`src/rtl/note_pkg.sv`:
```
// Shared note definitions for the tone generator and the mic-side recognizer.
// Holds the 100x frequency table, the half-period helper and the player FSM states.
package note_pkg;

    typedef logic [3:0] note_idx_t;

    typedef enum logic [3:0] {
        N_E, N_F, N_FS, N_G, N_GS, N_A, N_AS, N_B, N_C, N_CS, N_D, N_DS
    } note_name_t;

    localparam int NUM_NOTES = 12;

    localparam int FREQ_100 [NUM_NOTES] = '{
        8241, 8731, 9250, 9800, 10383, 11000,
        11654, 12347, 13081, 13859, 14683, 15556
    };

    typedef enum logic [1:0] {IDLE, ATTACK, SUSTAIN, RELEASE} state_t;

    // Clock cycles per half period of the base-octave note (frequency is stored x100).
    function automatic logic [19:0] half_period(input int clk_mhz, input int idx);
        longint num;
        longint den;
        num = longint'(clk_mhz) * 64'sd100_000_000;
        den = 2 * longint'(FREQ_100[idx]);
        return 20'(num / den);
    endfunction

endpackage

```
`src/rtl/env_tick_gen.sv`:
```
// 1 ms tick for the envelope: o_tick is combinational, high in the last cycle of each ms.
// Counts only while i_en; i_clr restarts the millisecond synchronously. No backpressure.
module env_tick_gen #(
    parameter int CLK_MHZ = 50
) (
    input  logic clk,
    input  logic rst,
    input  logic i_en,
    input  logic i_clr,
    output logic o_tick
);

    localparam int TICK_MAX = CLK_MHZ * 1000 - 1;
    localparam int W        = $clog2(CLK_MHZ * 1000);

    logic [W-1:0] r_cnt;
    logic         w_wrap;

    assign w_wrap = (r_cnt == W'(TICK_MAX));
    assign o_tick = i_en && !i_clr && w_wrap;

    always_ff @(posedge clk) begin
        if (rst || i_clr) begin
            r_cnt <= '0;
        end else if (i_en) begin
            r_cnt <= w_wrap ? '0 : r_cnt + 1'b1;
        end
    end

endmodule

```
`src/rtl/note_tone_gen.sv`:
```
// Square-wave note player with linear attack/sustain/release envelope on a signed 16-bit output.
// Sound is registered (1-cycle latency after amp/sign); note_ready is low for the whole note.
module note_tone_gen
    import note_pkg::*;
#(
    parameter int clk_mhz  = 50,
    parameter int amp_max  = 8192,
    parameter int env_step = 1024
) (
    input  logic        clk,
    input  logic        rst,
    input  logic        note_valid,
    output logic        note_ready,
    input  logic [3:0]  note_idx,
    input  logic [1:0]  octave,
    input  logic [9:0]  duration_ms,
    input  logic        stop,
    output logic [15:0] sound,
    output logic        busy,
    output logic        done,
    output logic        bad_note
);

    state_t      r_state;
    state_t      w_state_nxt;
    logic [15:0] r_amp;
    logic [15:0] w_amp_nxt;
    logic        r_done;
    logic        w_done_nxt;
    logic        r_bad;
    logic [15:0] r_sound;
    logic [19:0] r_half;
    logic [19:0] r_phase;
    logic        r_sign;
    logic [9:0]  r_dur;
    logic [9:0]  r_ms;

    logic        w_accept;
    logic        w_valid_idx;
    logic        w_load;
    logic        w_tick;
    logic        w_release_req;
    logic [1:0]  w_shift;
    logic [16:0] w_amp_up;
    logic [19:0] w_half_sel;
    logic [19:0] w_half_tbl [NUM_NOTES];

    for (genvar g = 0; g < NUM_NOTES; g++) begin : g_half
        assign w_half_tbl[g] = half_period(clk_mhz, g);
    end

    always_comb begin
        w_half_sel = '0;
        for (int i = 0; i < NUM_NOTES; i++) begin
            if (note_idx == 4'(i)) w_half_sel = w_half_tbl[i];
        end
    end

    assign note_ready    = (r_state == IDLE);
    assign busy          = (r_state != IDLE);
    assign done          = r_done;
    assign bad_note      = r_bad;
    assign sound         = r_sound;
    assign w_accept      = note_valid && note_ready;
    assign w_valid_idx   = (note_idx < 4'(NUM_NOTES));
    assign w_load        = w_accept && w_valid_idx;
    assign w_shift       = (octave == 2'd3) ? 2'd2 : octave;
    assign w_release_req = (r_ms == r_dur) || stop;
    assign w_amp_up      = {1'b0, r_amp} + 17'(env_step);

    env_tick_gen #(
        .CLK_MHZ (clk_mhz)
    ) u_tick (
        .clk    (clk),
        .rst    (rst),
        .i_en   (r_state != IDLE),
        .i_clr  (w_load),
        .o_tick (w_tick)
    );

    always_comb begin
        w_state_nxt = r_state;
        w_amp_nxt   = r_amp;
        w_done_nxt  = 1'b0;
        case (r_state)
            IDLE: begin
                if (w_load) begin
                    w_state_nxt = ATTACK;
                    w_amp_nxt   = '0;
                end
            end
            ATTACK: begin
                // Release takes priority over a coincident envelope tick.
                if (w_release_req) begin
                    w_state_nxt = RELEASE;
                end else begin
                    if (w_tick) begin
                        w_amp_nxt = (w_amp_up >= 17'(amp_max)) ? 16'(amp_max) : w_amp_up[15:0];
                    end
                    if (r_amp == 16'(amp_max)) w_state_nxt = SUSTAIN;
                end
            end
            SUSTAIN: begin
                if (w_release_req) w_state_nxt = RELEASE;
            end
            RELEASE: begin
                if (r_amp == '0) begin
                    w_state_nxt = IDLE;
                    w_done_nxt  = 1'b1;
                end else if (w_tick) begin
                    w_amp_nxt = (r_amp <= 16'(env_step)) ? '0 : r_amp - 16'(env_step);
                end
            end
            default: w_state_nxt = IDLE;
        endcase
    end

    always_ff @(posedge clk) begin
        if (rst) begin
            r_state <= IDLE;
            r_amp   <= '0;
            r_done  <= 1'b0;
            r_bad   <= 1'b0;
        end else begin
            r_state <= w_state_nxt;
            r_amp   <= w_amp_nxt;
            r_done  <= w_done_nxt;
            r_bad   <= w_accept && !w_valid_idx;
        end
    end

    always_ff @(posedge clk) begin
        if (rst) begin
            r_sound <= '0;
            r_half  <= '0;
            r_phase <= '0;
            r_sign  <= 1'b0;
            r_dur   <= '0;
            r_ms    <= '0;
        end else begin
            r_sound <= (r_state == IDLE) ? '0 : (r_sign ? r_amp : -r_amp);
            if (w_load) begin
                r_half  <= w_half_sel >> w_shift;
                r_dur   <= duration_ms;
                r_phase <= '0;
                r_sign  <= 1'b1;
                r_ms    <= '0;
            end else if (r_state != IDLE) begin
                if (r_phase == r_half - 20'd1) begin
                    r_phase <= '0;
                    r_sign  <= ~r_sign;
                end else begin
                    r_phase <= r_phase + 20'd1;
                end
                if (w_tick) r_ms <= r_ms + 10'd1;
            end
        end
    end

endmodule

```
`config.mk`:
```
export PLATFORM = asap7
export DESIGN_NAME = note_tone_gen
export DESIGN_NICKNAME = d
export VERILOG_FILES = /design/src/rtl/note_pkg.sv /design/src/rtl/env_tick_gen.sv /design/src/rtl/note_tone_gen.sv
export SDC_FILE = /design/constraint.sdc
export NUM_CORES = 1
export LEC_CHECK = 0
export ABC_CLOCK_PERIOD_IN_PS = 590
export BUFFER_PORTS_ARGS = -buffer_cell BUFx2_ASAP7_75t_R
export CAP_MARGIN = 20
export CORE_MARGIN = 0.5
export CORE_UTILIZATION = 50
export CORNER = BC
export DETAILED_ROUTE_END_ITERATION = 8
export MAX_ROUTING_LAYER = M5
export PLACE_DENSITY_LB_ADDON = 0.08
export SYNTH_ARGS = -nofsm -noshare
export SYNTH_HDL_FRONTEND = slang
export SYNTH_SLANG_ARGS = --single-unit
```
`constraint.sdc`:
```
# times in ps, capacitances in fF
create_clock -name clk -period 590 [get_ports clk]
set_input_delay 88.5 -clock clk [delete_from_list [all_inputs] [get_ports clk]]
set_output_delay 88.5 -clock clk [all_outputs]
set_load 0.5 [all_outputs]
```
==> impl_metrics.csv, run 1 <==
group,metric,value,unit
logic_synthesis,seq_area_frac_synth,32.5,%
floorplan,ios,40,
power,cellInternalPower,408,uW
logic_synthesis,synth_area_per_cell,0.127,um2
clock_network,cts_tree,"built",
clock_network,htree_levels,3,
timing,hold_viol_final,0,
timing,skew,4.19,ps
final_layout,n_antenna_cell,0,
global_routing,track_usage,11.9,%
timing,slew_viol_final,0,
floorplan,fp.dieArea,192,um2
place,preCtsSetupSlack,237,ps
detailed_routing,routedWlPerCell,1.88,um
clock_network,clock-sinks,92,
logic_synthesis,async_flop_share,0,%
power,power_density,7050,nW/um2
job,drv_cap,0,
worst_setup_path,r2r_start,"r_half[1]",
clock_network,hold_buffers,0,
power,leakage,0.0542,uW
logic_synthesis,ys_warn_count,1,
timing,tightest_slew,115,ps
run_status,status,"completed",
logic_synthesis,synth_cell_types,38,
timing,slew_headroom,64.1,%
worst_setup_path,cp-start-kind,"register",
power,vdd_drop_max,1.83,mV
place,place_congestion,0.596,
worst_setup_path,r2r_slack,269,ps
final_layout,layout-drive-gt1-share,32.9,%
logic_synthesis,synth_top_cell_by_area,"DFFHQNx1",
logic_synthesis,synthFlopType,"DFFHQNx1",
logic_synthesis,synth_top_area_share,32.5,%
floorplan,start_util,50.9,%
place,place_hpwl,1060,um
final_layout,final_common_cell,"DFFHQNx1",
power,switching_share,33.1,%
worst_setup_path,cp-end-kind,"register",
logic_synthesis,synthCells,652,
detailed_routing,viasPerCell,7.39,
clock_network,insertion_delay,51,ps
place,portBuffers,29,
clock_network,cts_max_path_buffers,2,
worst_setup_path,worstSetupPathType,"reg -> reg",
logic_synthesis,ys_seq_elements,92,
clock_network,root_buffer,"BUFx4",
floorplan,dieHeight,13.9,um
detailed_routing,wl,1410,um
floorplan,core-area,162,um2
floorplan,num_rows,47,
power,combPwrFrac,31.2,%
timing,min_period,321,ps
global_routing,grt_pass1_wl,2340,um
global_routing,grt-ovfl-total,0,
worst_setup_path,arrival,370,ps
worst_hold_path,hp-class,"reg -> reg",
worst_setup_path,worst-path-max-fanout,19,
floorplan,chipWidth,13.9,um
worst_setup_path,worstSetupEndpoint,"r_phase[13]",
global_routing,grt_max_degree,26,
clock_network,cts.clk_slew.worst_paths,23,ps
worst_setup_path,cp.required,639,ps
logic_synthesis,ys_top_cells_by_area,"DFFHQNx1 (32%), XNOR2x2 (8.1%), AND3x1 (5.5%), NAND2x1 (4.1%), OAI21x1 (4.1%)",
timing,rsz0062_at_grt,"false",
clock_network,cts-buffers-inserted,9,
global_routing,grt_pass1_vias,5040,
detailed_routing,ant_nets,0,
final_layout,layout_common_cells,"DFFHQNx1 (92), INVx1 (57), AND3x1 (52)",
detailed_routing,drt_iter0_drc,123,
timing,fmax,3120,MHz
power,p_switching,202,uW
timing,setup_tns,0,ps
clock_network,postCtsResizedCells,0,
timing,finalCritPeriodShare,54.4,%
worst_setup_path,startpoint,"r_half[1]",
timing,setup_viol,0,
power,seq_power_share,45.3,%
detailed_routing,remaining_drc_errors,0,
final_layout,layout.nets,674,
power,pwr-share-clk,23.5,%
clock_network,postCtsSetupBuffers,0,
final_layout,areaGrowthSynthToFinish,4.78,%
timing,fin_ws,269,ps
logic_synthesis,synth_area,82.7,um2
detailed_routing,first_pass_iters,3,
worst_setup_path,rr_endpoint,"r_phase[13]",
worst_setup_path,reg2regPathDepth,7,
detailed_routing,vias,5568,
final cells by class:
type                            instances  area [um2]
Clock inverter                          6        1.28
Sequential cell                        92        26.8
Timing Repair Buffer                   29        2.11
Inverter                               57        2.49
Fill cell                             858        75.8
Multi-Input combinational cell        455        49.7
Clock buffer                           10        1.04
Tap cell                               94        2.74
Tie cell                               10       0.437
how the worst min path moves through the flow:
stage               start          to  slack, ps  depth (start not counted)
2_1_floorplan  r_half[18]  r_half[18]         38                          1
4_1_cts        r_half[18]  r_half[18]         40                          1
3_5_place_dp   r_half[18]  r_half[18]         40                          1
6_report       r_half[18]  r_half[18]         41                          1
5_1_grt        r_half[18]  r_half[18]         42                          1
3_3_place_gp   r_half[18]  r_half[18]         39                          1
critical path: stages (launching register included):
cell	delay [ps]
DFFHQNx1	51
AND4x1	56
AND5x1	43
XNOR2x2	29
OR5x1	31
OR5x1	42
OA21x2	37
AND2x2	25
state kept, by name, indices dropped and copies added, names as in the netlist:
| name | count |
|---|---|
| r_amp | 6 |
| r_phase | 20 |
| r_state | 2 |
| bad_note | 1 |
| r_half | 19 |
| r_dur | 10 |
| sound | 6 |
| r_ms | 10 |
| r_sign | 1 |
| done | 1 |
| u_tick.r_cnt | 16 |
power groups by stage:
stage               registers (uW)  clock network, uW  logic (uW)
finish                         277                144         190
global route                   278                152         199
CTS                            277                145         191
detailed placement             287                  0         191
global placement               286                  0         189
floorplan                      280                  0         185
Yosys cell counts, types with 3 or more instances:
library cell / number
XNOR2x2: 42
OR5x1: 10
OAI21x1: 29
AOI21x1: 11
NAND3x1: 3
OR4x1: 17
XOR2x2: 19
AO221x1: 3
AND4x1: 12
BUFx3: 3
DFFHQNx1: 92
AND5x1: 4
AO21x1: 29
OA21x2: 31
NAND2x1: 39
OR3x1: 35
BUFx2: 42
OR2x2: 18
AND3x1: 52
NOR2x1: 13
INVx1: 57
OA211x2: 14
AO32x1: 16
AOI211x1: 5
AND2x2: 37
cells by family after synthesis:
logic type / count (synthesis) / synth area share [%]
xor gates and xnor gates: 61 / 11.8
other: 1 / 0.0529
AOI/OAI and AO/OA: 151 / 21.1
DFF: 92 / 32.5
buffers and inverters: 104 / 7.39
and+or+nand+nor: 243 / 27.2
metrics by stage:
stage          hold slack, ps  total power [uW]  utilization, %  instances  area (um2)
3_3_place_gp             39.5               476            51.9        737        84.3
5_1_grt                  41.5               629            53.3        753        86.6
6_report                 40.6               611            53.3        753        86.6
2_1_floorplan            37.7               465               -        661        83.0
3_5_place_dp             39.7               477            51.9        737        84.3
4_1_cts                  40.3               613            53.3        753        86.6
metal layers:
metal	vias to the layer above	global-route usage, %	wire length [um]
M1	2267	-	-
M2	3067	22.9	637
M3	205	17.5	674
M4	29	1.95	74
M5	0	2.44	28
M6	0	-	0
M7	-	-	0
Power figures use the tool's default switching activity.
==> inputs of run 2 (changes only) <==
--- a/config.mk
+++ b/config.mk
@@ -5,7 +5,7 @@
 export SDC_FILE = /design/constraint.sdc
 export NUM_CORES = 1
 export LEC_CHECK = 0
-export ABC_CLOCK_PERIOD_IN_PS = 590
+export ABC_CLOCK_PERIOD_IN_PS = 261
 export BUFFER_PORTS_ARGS = -buffer_cell BUFx2_ASAP7_75t_R
 export CAP_MARGIN = 20
 export CORE_MARGIN = 0.5
==> constraint.sdc (replaced) <==
# times in ps, capacitances in fF
create_clock -name clk -period 261 [get_ports clk]
set_input_delay 39.15 -clock clk [delete_from_list [all_inputs] [get_ports clk]]
set_output_delay 39.15 -clock clk [all_outputs]
set_load 0.5 [all_outputs]
==> impl_metrics.csv, run 2 (synthesized netlist as in run 1, its figures left out) <==
group,metric,value,unit
run_status,status,"completed",
detailed_routing,wl,1470,um
floorplan,ios,40,
worst_setup_path,cp-end-kind,"register",
power,vdd_drop_max,4.35,mV
floorplan,chipWidth,13.9,um
clock_network,htree_levels,3,
clock_network,root_buffer,"BUFx4",
final_layout,final_cell_count_no_fill,838,
global_routing,grt_pass1_vias,5374,
timing,tightest_slew,104,ps
worst_setup_path,worstSetupPathType,"reg -> reg",
global_routing,grt-ovfl-total,0,
detailed_routing,viasPerCell,6.95,
timing,finalCritPeriodShare,99.9,%
timing,fmax,3830,MHz
timing,hold_slack,5.40,ps
final_layout,n_antenna_cell,0,
place,portBuffers,29,
floorplan,num_rows,47,
place,dp_cells,800,
timing,setup_viol,0,
final_layout,final_common_cell,"DFFHQNx1",
clock_network,cts-buffers-inserted,9,
final_layout,layout-drive-gt1-share,41.1,%
global_routing,track_usage,12.3,%
place,place_hpwl,1120,um
timing,fin_ws,0.177,ps
job,drv_cap,0,
worst_setup_path,worst-path-max-fanout,6,
detailed_routing,routedWlPerCell,1.75,um
final_layout,largest_reg_flops,20,
clock_network,insertion_delay,52,ps
global_routing,grt_pass1_wl,2420,um
detailed_routing,drt_iter0_drc,80,
detailed_routing,remaining_drc_errors,0,
clock_network,cts_tree,"built",
clock_network,clock-sinks,92,
floorplan,start_util,50.9,%
clock_network,cts.clk_slew.worst_paths,24,ps
floorplan,core-area,162,um2
worst_setup_path,cp-start-kind,"register",
global_routing,grt_max_degree,23,
timing,slew_viol_final,0,
timing,hold_viol_final,0,
floorplan,dieHeight,13.9,um
detailed_routing,ant_nets,0,
floorplan,fp.dieArea,192,um2
worst_setup_path,cp.required,311,ps
timing,skew,4.86,ps
timing,min_period,261,ps
final_layout,areaGrowthSynthToFinish,15.1,%
power,leakage,0.0652,uW
final_layout,largestRegisters,"r_phase: 20 flops, r_half: 19 flops, u_tick.r_cnt: 16 flops",
detailed_routing,vias,5825,
place,place_congestion,0.567,
final_layout,regMostFlops,"r_phase",
clock_network,cts_max_path_buffers,2,
timing,rsz0062_at_grt,"true",
worst_hold_path,hp-class,"in -> reg",
final_layout,layout.nets,759,
power,power_density,16500,nW/um2
place,preCtsSetupSlack,-13.6,ps
detailed_routing,first_pass_iters,4,
timing,slew_headroom,67.6,%
worst_setup_path,arrival,311,ps
final_layout,layout_common_cells,"DFFHQNx1 (91), BUFx3 (71), INVx1 (57)",
[run 2: cell count changes in the layout (fill, tap and decap cells not counted), sizes merged]
cell,delta
CKINVDC,-2
INV,+1
BUF,+86
[run 2: repair_timing]
| item | CTS | global route |
|---|---|---|
| endpoints found under the setup margin | 20 | 21 |
| pin swaps | 6 | 8 |
| setup buffers | 7 | 5 |
| gates resized for setup | 2 | 1 |
| hold buffers | 10 | 0 |
| endpoints found under the hold margin | 10 | 0 |
[run 2: final cells by class]
cell class / instances / area (um2)
Tap cell: 94 / 2.74
Fill cell: 890 / 67.3
Sequential cell: 92 / 26.8
Clock buffer: 11 / 1.79
Timing Repair Buffer: 114 / 9.64
Multi-Input combinational cell: 455 / 50.3
Clock inverter: 5 / 0.846
Inverter: 57 / 2.49
Tie cell: 10 / 0.437
[run 2: metrics by stage]
step	util (%)	TNS, ps	power, uW	area (um2)
global placement	55.7	-160	1140	90.5
detailed placement	55.7	-234	1140	90.5
global route	58.6	-62.1	1610	95.1
CTS	58.3	0	1570	94.6
finish	58.6	0	1570	95.1
floorplan	-	-175	1060	83.8
[run 2: power by group]
part / leakage (uW) / switching (uW) / internal, uW
clock: 0.00215 / 218 / 206
combinational: 0.0479 / 243 / 296
sequential: 0.0151 / 23.1 / 580
total: 0.0652 / 484 / 1080
[run 2: path summary, 6_finish.rpt]
check | startpoint | to | slack [ps] | depth (start not counted)
hold reg to reg | r_half[18] | r_half[18] | 41 | 1
hold / removal | rst | r_amp[11] | 5 | 2
setup / recovery | r_half[0] | r_sign | 0.2 | 10
setup reg to reg | r_half[0] | r_sign | 0.2 | 10
[run 2: critical path: stages (launching register included)]
cell and delay (ps):
DFFHQNx1 47, AND4x2 36, BUFx3 17, BUFx6f 13, NAND2x1 6, OA21x2 16, OR5x1 32, OR5x1 37
BUFx3 17, OR4x1 26, AND3x1 13
[run 2: layer usage]
layer  vias up  GRT usage (%)  wire (um)
M1        2437              -          -
M2        3181           23.1        650
M3         178           19.1        729
M4          29           1.83         67
M5           0           1.97         21
M6           0              -          0
M7           -              -          0
